`src/rtl/l2min2_pkg.sv`:
```
// Shared mode encodings, FSM state type and width helpers for the
// incremental delta-sigma reconstruction filter.
package l2min2_pkg;

    localparam logic [1:0] MODE_COI1   = 2'd0;
    localparam logic [1:0] MODE_COI2   = 2'd1;
    localparam logic [1:0] MODE_L2MIN2 = 2'd2;

    typedef enum logic [1:0] {
        ST_IDLE = 2'd0,
        ST_LOAD = 2'd1,
        ST_RUN  = 2'd2,
        ST_DONE = 2'd3
    } state_t;

    function automatic int n_w_of(input int log2_nmax);
        return log2_nmax + 1;
    endfunction

    function automatic int wgt_w_of(input int log2_nmax);
        return 2 * log2_nmax;
    endfunction

    function automatic int out_w_of(input int log2_nmax);
        return 3 * log2_nmax - 1;
    endfunction

endpackage

```
`src/rtl/l2min2_filter_mc_weight_gen.sv`:
```
// Shared weight sequence generator: sample index k, current weight w and
// the last-sample flag, stepped by load/advance strobes from the top FSM.
module l2min2_weight_gen
    import l2min2_pkg::*;
#(
    parameter int LOG2_NMAX = 10,
    parameter int N_W       = n_w_of(LOG2_NMAX),
    parameter int WGT_W     = wgt_w_of(LOG2_NMAX)
) (
    input  logic             clk,
    input  logic             rstb,
    input  logic             load,
    input  logic             advance,
    input  logic [N_W-1:0]   n_val,
    input  logic [1:0]       mode,
    output logic [WGT_W-1:0] w,
    output logic             last
);

    // N*(N+1) needs one bit more than S itself
    localparam int P_W = WGT_W + 1;

    logic [N_W-1:0]   k;
    logic [P_W-1:0]   prod;
    logic [WGT_W-1:0] s_val;
    logic [WGT_W-1:0] w_init;

    assign prod  = P_W'(n_val) * P_W'(n_val + N_W'(1));
    assign s_val = WGT_W'(prod >> 1);
    assign last  = (k == n_val - N_W'(1));

    always_comb begin
        w_init = WGT_W'(1);
        case (mode)
            MODE_COI2:   w_init = WGT_W'(n_val);
            MODE_L2MIN2: w_init = s_val;
            default:     w_init = WGT_W'(1);
        endcase
    end

    always_ff @(posedge clk or negedge rstb) begin
        if (!rstb) begin
            k <= '0;
            w <= '0;
        end else if (load) begin
            k <= '0;
            w <= w_init;
        end else if (advance) begin
            k <= k + N_W'(1);
            // L2min2 steps by the pre-increment k: S, S, S-1, S-3, ...
            case (mode)
                MODE_COI2:   w <= w - WGT_W'(1);
                MODE_L2MIN2: w <= w - WGT_W'(k);
                default:     w <= w;
            endcase
        end
    end

endmodule

```
`src/rtl/l2min2_filter_mc.sv`:
```
// Multi-channel CoI1/CoI2/L2min2 reconstruction filter for incremental
// delta-sigma ADCs: control FSM plus one weighted accumulator per channel.
module l2min2_filter_mc
    import l2min2_pkg::*;
#(
    parameter int LOG2_NMAX = 10,
    parameter int CH        = 4,
    parameter int N_W       = n_w_of(LOG2_NMAX),
    parameter int WGT_W     = wgt_w_of(LOG2_NMAX),
    parameter int OUT_W     = out_w_of(LOG2_NMAX)
) (
    input  logic                clk,
    input  logic                rstb,
    input  logic                start,
    input  logic [N_W-1:0]      N_in,
    input  logic [1:0]          mode_in,
    input  logic [CH-1:0]       d_in,
    input  logic                d_valid,
    output logic                busy,
    output logic [CH*OUT_W-1:0] d_out,
    output logic                out_valid,
    output logic                err
);

    localparam logic [N_W-1:0] NMAX = N_W'(1) << LOG2_NMAX;

    state_t           state, state_nxt;
    logic [N_W-1:0]   n_r;
    logic [1:0]       mode_r;
    logic [WGT_W-1:0] w;
    logic             last;
    logic             load_stb;
    logic             adv_stb;
    logic             start_window;
    logic             cfg_ok;
    logic [OUT_W-1:0] acc   [CH];
    logic [OUT_W-1:0] res_r [CH];

    function automatic logic cfg_legal(input logic [N_W-1:0] n, input logic [1:0] m);
        return (n >= N_W'(2)) && (n <= NMAX) && (m != 2'd3);
    endfunction

    assign cfg_ok       = cfg_legal(N_in, mode_in);
    assign start_window = (state == ST_IDLE) || (state == ST_DONE);
    assign load_stb     = (state == ST_LOAD);
    assign adv_stb      = (state == ST_RUN) && d_valid;
    assign busy         = (state == ST_LOAD) || (state == ST_RUN);

    always_comb begin
        state_nxt = state;
        case (state)
            ST_IDLE: if (start && cfg_ok) state_nxt = ST_LOAD;
            ST_LOAD: state_nxt = ST_RUN;
            ST_RUN:  if (adv_stb && last) state_nxt = ST_DONE;
            ST_DONE: state_nxt = (start && cfg_ok) ? ST_LOAD : ST_IDLE;
            default: state_nxt = ST_IDLE;
        endcase
    end

    always_ff @(posedge clk or negedge rstb) begin
        if (!rstb) begin
            state  <= ST_IDLE;
            n_r    <= '0;
            mode_r <= MODE_COI1;
            err    <= 1'b0;
        end else begin
            state <= state_nxt;
            if (start_window && start) begin
                err <= !cfg_ok;
                if (cfg_ok) begin
                    n_r    <= N_in;
                    mode_r <= mode_in;
                end
            end
        end
    end

    l2min2_weight_gen #(
        .LOG2_NMAX (LOG2_NMAX),
        .N_W       (N_W),
        .WGT_W     (WGT_W)
    ) u_weight_gen (
        .clk     (clk),
        .rstb    (rstb),
        .load    (load_stb),
        .advance (adv_stb),
        .n_val   (n_r),
        .mode    (mode_r),
        .w       (w),
        .last    (last)
    );

    // accumulate stage: all channels share the same weight this sample
    always_ff @(posedge clk or negedge rstb) begin
        if (!rstb) begin
            for (int c = 0; c < CH; c++) acc[c] <= '0;
        end else if (load_stb) begin
            for (int c = 0; c < CH; c++) acc[c] <= '0;
        end else if (adv_stb) begin
            for (int c = 0; c < CH; c++)
                acc[c] <= acc[c] + (d_in[c] ? OUT_W'(w) : OUT_W'(0));
        end
    end

    // output stage: result and its strobe are registered together in DONE
    always_ff @(posedge clk or negedge rstb) begin
        if (!rstb) begin
            out_valid <= 1'b0;
            for (int c = 0; c < CH; c++) res_r[c] <= '0;
        end else begin
            out_valid <= (state == ST_DONE);
            if (state == ST_DONE) begin
                for (int c = 0; c < CH; c++) res_r[c] <= acc[c];
            end
        end
    end

    for (genvar c = 0; c < CH; c++) begin : g_dout
        assign d_out[c*OUT_W +: OUT_W] = res_r[c];
    end

endmodule

```
`config.mk`:
```
export PLATFORM = asap7
export DESIGN_NAME = l2min2_filter_mc
export DESIGN_NICKNAME = d
export VERILOG_FILES = /design/src/rtl/l2min2_pkg.sv /design/src/rtl/l2min2_filter_mc_weight_gen.sv /design/src/rtl/l2min2_filter_mc.sv
export SDC_FILE = /design/constraint.sdc
export NUM_CORES = 1
export LEC_CHECK = 0
export BUFFER_PORTS_ARGS = -buffer_cell BUFx2_ASAP7_75t_R
export CAP_MARGIN = 20
export CORE_MARGIN = 1.5
export CORE_UTILIZATION = 30
export CORNER = BC
export CTS_CLUSTER_DIAMETER = 5
export DETAILED_ROUTE_END_ITERATION = 12
export SLEW_MARGIN = 10
export SYNTH_ARGS = -nofsm -noshare
export SYNTH_HDL_FRONTEND = slang
export SYNTH_SLANG_ARGS = --single-unit
export TNS_END_PERCENT = 1
```
`constraint.sdc`:
```
# times in ps, capacitances in fF
create_clock -name clk -period 1650 [get_ports clk]
set_clock_uncertainty 10 [all_clocks]
set_input_delay 247.5 -clock clk [delete_from_list [all_inputs] [get_ports clk]]
set_output_delay 247.5 -clock clk [all_outputs]
set_load 0.5 [all_outputs]
```
* Word level (Yosys, flattened, before mapping)
Index checks and enable logic that the tools add are counted.
Widths: inputs -> output; s select.
** Word-level totals
- Register bits after elaboration :: 280
- Input port bits :: 21
- Output and inout bits :: 119
** Operators by class
- Add/sub/neg operators :: 9
- $mul :: 1
- Order comparisons :: 2
- Equality and inequality tests :: 9
- Multiplexer cells :: 16
- Reduce and logical (&&, ||, !) cells :: 15
** Operator list (count)
- $mux 116 :: 2
- $mux 20 :: 6
- $add 29x20->29 :: 4
- $pmux 20 s2 :: 2
- $mux 11 :: 2
- $mul 11x21->21 :: 1
- $sub 20x1->20 const B :: 1
- $sub 20x11->20 :: 1
- $add 11x1->12 const B :: 1
- $add 11x1->11 const B :: 1
- $eq 11x11->1 :: 1
- $ge 11x2->1 const B :: 1
- $le 11x11->1 const B :: 1
- $sub 11x1->11 const B :: 1
- $pmux 2 s4 :: 1
- $eq 2x2->1 const B :: 3
- $logic_and 1x1->1 :: 6
- $reduce_and 2->1 :: 3
- $eq 2x1->1 const B :: 2
- $mux 2 :: 2
- $ne 2x1->1 const B :: 2
- $reduce_bool 3->1 :: 1
- $logic_not 2->1 :: 1
- $logic_or 1x1->1 :: 2
- other kinds (4) :: 4

* Logic depth before layout (Yosys ltp)
Gate-level depths: netlist of the first run.
- Word-level depth :: 6
- Mapped depth :: 31
- Depth with buffers taken out :: 28

* Hierarchy
From an unflattened synthesis of the first run, not the netlist that was laid out.
** Second synthesis, totals
- Cells, all modules :: 3282
- Area, all modules :: 402.306 µm²
** Modules (own cells, without submodules)
- l2min2_filter_mc :: times used 1, cells an instance 2357, area an instance 297.272 µm², sequential area each 94.391 µm²
- l2min2_weight_gen :: times used 1, cells an instance 925, area an instance 105.034 µm², sequential area each 11.751 µm²

* Worst setup path before layout of the first run
OpenSTA, ideal clock, no wires.
- Path type :: input -> register
- Start :: input d_in[1]
- End :: register acc[86] (netlist bit)
- Setup time :: 14.6 ps
- Data arrival time :: 861.7 ps
- Data required time :: 1625.4 ps
- Path slack :: 763.7 ps
- Stages on the path :: 31
- Cell sequence :: INVx1 -> BUFx2 -> BUFx2 -> BUFx2 -> OR3x1 -> FAx1 -> INVx1 -> OA21x2 -> OAI22x1 -> AOI22x1 -> INVx1 -> NOR2x1 -> OA21x2 -> OA22x2 -> OR2x2 -> MAJx2 -> OA21x2 -> FAx1 -> FAx1 -> OA21x2 -> OAI22x1 -> AOI22x1 -> OA21x2 -> OA31x2 -> AO21x1 -> AO21x1 -> AO22x1 -> NAND3x1 -> AND3x1 -> XNOR2x2 -> AND2x2
** Between the ends
- Longest elaborated chain between the ends :: 4
** RTL lines
- from (decl) :: line l2min2_filter_mc.sv:17 : input logic [CH-1:0] d_in,
- $mux 20 :: line l2min2_filter_mc.sv:101 : acc[c] <= acc[c] + (d_in[c] ? OUT_W'(w) : OUT_W'(0));
- $add 29x20->29 :: line l2min2_filter_mc.sv:101
- $mux 116 :: line l2min2_filter_mc.sv:99 : end else if (adv_stb) begin
- $mux 116 :: line l2min2_filter_mc.sv:97 : end else if (load_stb) begin
- to (signal, indexed assignment) :: line l2min2_filter_mc.sv:101
- to (decl) :: line l2min2_filter_mc.sv:36 : logic [OUT_W-1:0] acc [CH];
Every way passes these cells. The select of a mux whose other input is x is not followed.
A chain may end at the register's enable or synchronous reset.

* Final worst setup path of the first run
Same ends and word-level chain as after synthesis.

==> metrics, run 1 <==
Crit path arrival time 988 ps; Core Area around 0.0011 mm^2; compound-cell area share of the yosys netlist roughly 22%; CTS Buffer Depth 3; status complete, no violations; Startpoint Class input pin; Placed Area 359 um^2; crit path from d_in[1]; Fmax 1.07 GHz; worst hold endpoint err; most numerous cell on the critical path OA21x2; I/O pin count 140; Adder-Cell Fraction of Synth Area 7.14%; Die Ht 36.6 um; reg2reg setup slack ~790 ps; PortBufs 139; Reg2Reg Depth 25; Worst setup EP type flip-flop; DR WL/cell 2.46 um; Mapped Cells approximately 2700; Area growth syn-to-layout 12.7%; share of layout cells above drive strength 1 31.7%; Sink Count 280; largest net degree at the start of global routing 124; routed vias 24700; synth unique cells 46; vias in the first global route 21800; WL final 8160 um; pins over their slew limit 0; Critical R2R Capture u_weight_gen.w[19]; cts repair resizes 0; die footprint 0.00134 mm^2; synthesized area per cell 0.128 um^2; main area contributors after synthesis DFFASRHQNx1 31%, OA21x2 6.3%, XNOR2x2 6.1%; root buffer cell BUFx8; unrepaired setup endpoints after global routing false; Largest stage delay, worst path 98 ps; Hold Path Cell Cnt 1; commonest cells after routing, fill and taps aside 365 x INVx1, 280 x DFFASRHQNx1, 280 x TIEHIx1; Worst path slowest cell INVx1; Final Instance Area around 380 um^2; placer congestion estimate 0.566; xor/xnor cell area share of the yosys netlist 8.60%; Crit Path Category in -> reg; hold path startpoint err; Slew @ Worst Pin 248 ps; CTS buffer count 52; relative slew slack 22.5%; Yosys reg bits 280; first-pass GRT wire length between 10000 and 15000 um; critical path data required time 1700 ps; CP Max Fanout 32; simple-gate share of the synthesized area 21.7%; ys async rst share between 90% and 100%; mapped cell area 340 um^2; TNS Setup 0 ps; nets 3071; Post-CTS Setup Repair Bufs 0; Tcrit/Tclk final 56.9%; DR iter-0 viols 723; reg2reg start n_r[4]; Syn. warnings 1; DRC viols 0; Vias/cell 7.44; leading area contributor after synthesis DFFASRHQNx1; CTS H-Tree Depth 2; TritonCTS clock tree done; die extent in x 36.6 um; post-synth top area share 31.2%; Initial Util a little under a third; DRT antenna net count 0; most common cell after layout, fill and taps aside INVx1; DR pass1 iterations 7; shortest period the worst path allows around 940 ps; top_reg_cell synth DFFASRHQNx1; Final Setup Violations 0; Clock Latency Late Sink 80 ps; Max-Cap Viols 0; Final Hold Vio Count 0; dpl hpwl 5810 um; largest family of logic cells by synthesized area compound AO/OA/AOI/OAI gates; CTS clk-pin slew, worst paths between 7 and 8 ps; GRT Overall Usage 7.15%; GRT Residual Overflow 0; row count 124; register area share after synthesis between 30% and 40%; HP Class reg -> reg; n_diodes 0; # hold bufs at CTS 0
[per-layer routing]
metal	vias up	global-route usage, %	wire, um
M6	0	0	0
M1	8974	-	-
M7	-	0	0
M5	0	0.916	143
M3	1337	14.7	4050
M4	147	1.53	675
M2	14200	17.5	3300
[worst max-delay path, delay by kind of cell]
| family | cells | cell delay, ps |
|---|---|---|
| XOR/XNOR | 1 | 23 |
| buffers and inverters | 4 | 182 |
| AO/OA/AOI/OAI | 14 | 284 |
| adder cells (fa/ha/maj) | 4 | 103 |
| AND/OR/NAND/NOR | 6 | 127 |
[registers in the layout, indices dropped and copies added, names as in the netlist]
signal / cells
acc: 116
d_out: 116
u_weight_gen.w: 20
n_r: 11
u_weight_gen.k: 11
mode_r: 2
state: 2
err: 1
out_valid: 1
[area by class of cell]
class,instances,area [um^2]
tie cells,280,12.2
inverters,369,16.2
flip-flops and latches,280,106
repair buffers,156,12.6
multi-input cells,1825,204
well taps,311,9.07
fillers,5369,742
clock buffers,65,18.1
clock inverters,32,4.93
[worst max path at each step]
stage | end | slack [ps] | cells after the start
finish | acc[86] | 712 | 29
CTS | acc[86] | 729 | 29
global placement | acc[86] | 655 | 29
detailed placement | acc[86] | 650 | 29
floorplan | acc[86] | 764 | 31
global route | acc[86] | 699 | 29
[cells by family (layout without fill, tap and decap cells)]
| family | after synthesis | after routing |
|---|---|---|
| AND/OR/NAND/NOR | 819 | 819 |
| XOR/XNOR | 182 | 182 |
| adder cells (fa/ha/maj) | 137 | 137 |
| buffers and inverters | 555 | 622 |
| AO/OA/AOI/OAI | 687 | 687 |
| other | 1 | 280 |
| flip-flops | 280 | 280 |
[through the flow]
stage / hold WS [ps] / util (%) / instances / worst slack [ps]
5_1_grt: 31.4 / 34.0 / 3318 / 699
2_1_floorplan: 28.2 / - / 2940 / 764
4_1_cts: 27.8 / 34.0 / 3315 / 729
3_5_place_dp: 30.2 / 31.9 / 3218 / 650
3_3_place_gp: 30.1 / 31.9 / 3218 / 655
6_report: 30.5 / 34.0 / 3318 / 712
[Yosys cell counts, types with 21 or more instances]
cell / number
XNOR2x2: 129
AO32x1: 33
OR2x2: 79
AND3x1: 118
NAND2x1: 222
OAI21x1: 86
DFFASRHQNx1: 280
OR4x1: 21
OR3x1: 131
OAI22x1: 22
BUFx2: 178
MAJx2: 51
OA21x2: 208
INVx1: 365
OA211x2: 32
XOR2x2: 52
AND2x2: 99
NOR2x1: 108
AO21x1: 195
AOI21x1: 23
FAx1: 86
Power of run 1 is not shown: default switching activity piles up to over one toggle a cycle in this logic, so the estimate is an artifact.
==> run 2: changes to the inputs <==
- ABC_AREA: unset -> 1
- clock period: 1650 -> 890 ps (I/O delays scaled with it)
==> metrics, run 2 <==
top_reg_cell synth DFFASRHQNx1; CTS buffer count 58 (+12%); synthesized area per cell 0.121 um^2 (-4.8%); Slew @ Worst Pin 259 ps (+10.9 ps); Clock Latency Late Sink 82 ps (+2 ps); Static Leak 200 nW; unrepaired setup endpoints after global routing false; die extent in x 35.2 um (-3.9%); Fmax ~1.4 GHz; top-count cell post-synth INVx1; Vias/cell 6.86 (-7.8%); WP buf/inv 6 (+2); GRT Residual Overflow 0 (unchanged); Die Ht 35.2 um (-3.9%); M2 WL 3060 um (-7.3%); Crit path arrival time 776 ps (-212 ps); DR iter-0 viols 554 (-23%); TritonCTS clock tree done; row count 118 (-4.8%); status complete, no violations; Yosys reg bits 280 (unchanged); area of the multi-input gates 175 um^2 (-14%); Largest stage delay, worst path 65 ps (-33 ps); Tcrit/Tclk final 81.8%; Core Area 0.00103 mm^2 (-8.8%); WL final 7420 um (-9.1%); PortBufs 139 (unchanged); # hold bufs at CTS 0 (unchanged); Startpoint Class flip-flop; mapped cell area 312 um^2 (-8.2%); synth unique cells 40 (-13%); DRC viols 0 (unchanged); CP Max Fanout 17 (-47%); M4 WL 714 um (+5.8%); relative slew slack 19.1% (-3.4 points); root buffer cell BUFx8; Max-Cap Viols 0 (unchanged); Post-CTS Setup Repair Bufs 0 (unchanged); post-synth top area share 34.1% (+2.8 points); Worst VDD drop 0.00833 V; CTS Buffer Depth 3 (unchanged); commonest cells after routing, fill and taps aside 519 x INVx1, 313 x AO21x1, 307 x NOR2x1; ys async rst share 100% (unchanged); vias in the first global route 20200 (-7.2%); Sink Count 280 (unchanged); routed vias 22600 (-8.5%); Worst path slowest cell DFFASRHQNx1; top cells by count, synth 519 x INVx1, 313 x AO21x1, 308 x NOR2x1; Final Core Density 35.1% (+1.1 points); largest net degree at the start of global routing 111 (-10%); nets 3055 (-0.52%); Area growth syn-to-layout 15.6%; critical path data required time 938 ps (-761 ps); HP Class reg -> reg; Initial Util 30.4% (+0.20 points); n_diodes 0 (unchanged); pins over their slew limit 0 (unchanged); GRT Overall Usage 7.11% (-0.042 points); TNS Setup 0 ps (unchanged); Fillers 5050 (-5.9%); DR WL/cell 2.26 um (-8.3%); Seq. cell area 106 um^2 (unchanged); shortest period the worst path allows between 700 and 800 ps; Mapped Cells 2566 (-3.6%); WL M3 3490 um (-14%); largest delay contributor family on the critical path simple AND/OR/NAND/NOR gates; main area contributors after synthesis DFFASRHQNx1 34%, AO21x1 8.8%, NOR2x1 8.6%; Syn. warnings 1 (unchanged); DRT antenna net count 0 (unchanged); CTS H-Tree Depth 2 (unchanged); Final Hold Vio Count 0 (unchanged); placer congestion estimate 0.567 (+0.19%); register area share after synthesis 34.1% (+2.8 points); share of layout cells above drive strength 1 20.3% (-11 points); cts repair resizes 0 (unchanged); die footprint 0.00124 mm^2 (-7.6%); Worst setup EP type flip-flop; Final Setup Violations 0 (unchanged); Cell Pwr Density 13700 mW/mm^2; most common cell after layout, fill and taps aside INVx1; CTS clk-pin slew, worst paths 8 ps (about the same); first-pass GRT wire length 11300 um (-9.1%); Crit Path Category reg -> reg; dpl hpwl 5510 um (-5.3%); I/O pin count 140 (unchanged); DR pass1 iterations 4 (-3); leading area contributor after synthesis DFFASRHQNx1
==> run 2: final cells by class <==
type,instances,area share (%)
Inverter,526,6.42
Clock inverter,31,0.850
Sequential cell,280,29.5
Multi-Input combinational cell,1653,48.5
Timing Repair Buffer,149,3.14
Clock buffer,77,5.87
Tie cell,280,3.40
Tap cell,296,2.40
==> run 2: logic make-up (layout without fill, tap and decap cells) <==
group	after synthesis	after routing	share of synthesized area (%)
AO/OA/AOI/OAI	671	671	22.4
XOR/XNOR	82	82	4.22
adder cells (fa/ha/maj)	94	94	5.97
buffers and inverters	632	783	9.97
flip-flops	280	280	34.1
other	1	280	0.0140
AND/OR/NAND/NOR	806	806	23.4
==> run 2: where the power goes <==
part | switching, mW | internal [mW] | total [mW] | leakage [nW]
Combinational | 1.72 | 1.43 | 3.15 | 146
Clock | 0.308 | 0.691 | 0.999 | 23.2
Sequential | 0.161 | 0.641 | 0.802 | 30.2
Total | 2.19 | 2.76 | 4.95 | 200
==> run 2: worst paths after layout <==
check | from | end | slack, ps | depth (start not counted)
worst min register to register | acc[6] | acc[6] | 27 | 1
worst max register to register | n_r[2] | u_weight_gen.w[18] | 162 | 27
worst max-delay path | n_r[2] | u_weight_gen.w[18] | 162 | 27
min in group asynchronous | rstb | d_out[92] | 54 | 1
max in group asynchronous | rstb | d_out[11] | 649 | 2
worst min-delay path | acc[6] | acc[6] | 27 | 1
==> run 2: metrics by stage <==
stage | area [um^2] | hold WS (ps) | cells | setup slack (ps) | power (mW)
3_3_place_gp | 336 | 26.9 | 3184 | 182 | 3.96
6_report | 360 | 27.3 | 3292 | 162 | 4.95
2_1_floorplan | 324 | 26.4 | 2845 | 267 | 3.62
4_1_cts | 360 | 27.6 | 3292 | 163 | 4.98
3_5_place_dp | 336 | 27.6 | 3184 | 174 | 3.97
5_1_grt | 360 | 28.2 | 3292 | 131 | 5.16
==> run 2: per-layer routing <==
metal  track usage (%)  up-vias  part of all wire [%]
M2                17.9    12700                    41
M3                13.8     1198                    47
M4                1.91      167                   9.6
M5                1.18        0                   2.1
M6                   0        0                     0
M7                   0        -                     0
M1                   -     8534                     -
No activity file was read; power rests on OpenSTA's default activity.
==> run 3: changes to the inputs <==
- clock period: 890 -> 725 ps (I/O delays scaled with it)
==> metrics, run 3 (synthesis gave the netlist of run 2 again) <==
Crit path arrival time 715 ps (-62 ps); DRT antenna net count 0 (unchanged); total power 6.06 mW (+22%); Fmax 1.50 GHz (+9.2%); Int Power 3.37 mW (+22%); Cell Pwr Density 16700 mW/mm^2 (+22%); Clock Latency Late Sink 81 ps (about the same); Startpoint Class flip-flop; pre-CTS setup slack 69.9 ps (-104 ps); Worst setup EP type flip-flop; placer congestion estimate 0.563 (-0.72%); DRC viols 0 (unchanged); DR pass1 iterations 4 (unchanged); relative slew slack 11.0% (-8.1 points); Area growth syn-to-layout 16.1%; setup ws final 58.4 ps (-104 ps); switch share 44.4% (+0.20 points); Vias/cell 6.96 (+1.5%); Seq pwr share 15.9% (-0.3 points); switching power 2.69 mW (+23%); unrepaired setup endpoints after global routing false; commonest cells after routing, fill and taps aside 519 x INVx1, 313 x AO21x1, 307 x NOR2x1; I/O pin count 140 (unchanged); CP Max Fanout 14 (-3); Initial Util 30.4% (unchanged); Static Leak 201 nW (+0.58%); reg2reg setup slack 58 ps (-104 ps); dpl hpwl 5590 um (+1.5%); largest net degree at the start of global routing 110 (-0.90%); Tcrit/Tclk final 92.0% (+10 points); DR iter-0 viols 644 (+16%); Sink Count 280 (unchanged); Core Area 0.00103 mm^2 (unchanged); die extent in x 35.2 um (unchanged); # hold bufs at CTS 0 (unchanged); DR WL/cell 2.29 um (+1.5%); Slew @ Worst Pin 285 ps (+25.8 ps); row count 118 (unchanged); shortest period the worst path allows 667 ps (-61.4 ps); root buffer cell BUFx8; Layout Cells excl Fill 3306 (+0.43%); n_diodes 0 (unchanged); CTS buffer count 55 (-5.2%); die footprint 0.00124 mm^2 (unchanged); DP Cell Count 3201 (+0.53%); pins over their slew limit 0 (unchanged); Post-CTS Setup Repair Bufs 0 (unchanged); cts repair resizes 0 (unchanged); routed vias 23000 (+1.9%); most common cell after layout, fill and taps aside INVx1; Comb power frac 64.6% (+1.0 points); Crit Path Category reg -> reg; TritonCTS clock tree done; Clock power frac 19.5% (-0.7 points); GRT Residual Overflow 0 (unchanged); Final Core Density 35.3% (+0.17 points); Final Setup Violations 0 (unchanged); CTS H-Tree Depth 2 (unchanged); CTS Buffer Depth 3 (unchanged); Max-Cap Viols 0 (unchanged); WL final 7560 um (+1.9%); Fillers 5066 (+0.32%); Final Hold Vio Count 0 (unchanged); PortBufs 139 (unchanged); Die Ht 35.2 um (unchanged); HP Class in -> async; GRT Overall Usage 7.24% (+0.13 points); critical path data required time 773 ps (-165 ps); first-pass GRT wire length 11500 um (+1.6%); share of layout cells above drive strength 1 20.6% (+0.37 points); status complete, no violations; Worst VDD drop 0.0119 V (+43%); vias in the first global route 20400 (+0.85%); CTS clk-pin slew, worst paths 9 ps (about the same); TNS Setup 0 ps (unchanged); nets 3071 (+0.52%)
[run 3: changes by cell type in the layout (fill, tap and decap cells not counted)]
cell,previous run,this run
BUFx12,7,4
BUFx2,144,147
BUFx3,6,22
BUFx6f,5,6
BUFx8,10,12
CKINVDCx16,0,1
CKINVDCx5p33,1,3
INVx3,9,5
INVx5,12,9
INVx8,1,0
[run 3: through the flow]
step / cell area (um^2) / hold WS, ps
after floorplan: 324 / 26.4
after global placement: 338 / 27.0
after detailed placement: 338 / 27.5
after CTS: 361 / 17.1
after global routing: 362 / 14.1
final: 362 / 18.2
[run 3: cell type report]
class	instances	area (um^2)	share of cell area (%)
Multi-Input combinational cell	1653	175	48.2
Sequential cell	280	106	29.3
Inverter	526	23.1	6.39
Clock buffer	77	20.4	5.63
Timing Repair Buffer	168	13.5	3.73
Tie cell	280	12.2	3.38
Tap cell	296	8.63	2.38
Clock inverter	26	3.40	0.939
[run 3: power groups by stage]
stage / Sequential (mW) / Clock (mW) / Combinational (mW)
final: 0.963 / 1.18 / 3.92
after global routing: 0.976 / 1.22 / 4.11
after CTS: 0.963 / 1.19 / 3.93
after detailed placement: 0.971 / 0 / 3.92
after global placement: 0.969 / 0 / 3.91
after floorplan: 0.925 / 0 / 3.52
[run 3: layer usage]
layer  vias up  GRT usage (%)  wire (um)
M1        8568              -          -
M7           -              0          0
M3        1315           13.9       3550
M5           0           1.11        148
M4         154           1.99        760
M2       13000           18.4       3110
M6           0              0          0
[run 3: critical path, cell delays in order, from the launching register on]
cell,delay (ps)
DFFASRHQNx1,59
NOR2x2,24
NAND2x2,29
NOR2x2,22
NAND2x2,22
NOR2x1,22
NOR2x1,23
NOR2x1,15
AND2x2,19
FAx1,28
INVx1,12
FAx1,31
INVx1,14
FAx1,29
INVx1,14
FAx1,42
INVx1,13
FAx1,47
XNOR2x2,30
INVx1,11
AO21x1,19
AO21x1,15
AO221x1,23
OA21x2,19
AND2x2,15
OAI21x1,9
AOI21x1,11
AOI21x1,11
[run 3: worst paths after layout]
kind | from | end | cells past startpoint
setup / recovery | n_r[1] | u_weight_gen.w[18] | 27
hold / removal | rstb | d_out[96] | 1
setup reg to reg | n_r[1] | u_weight_gen.w[18] | 27
hold reg to reg | acc[6] | acc[6] | 1
max in group asynchronous | rstb | d_out[16] | 2
min in group clk | acc[6] | acc[6] | 1
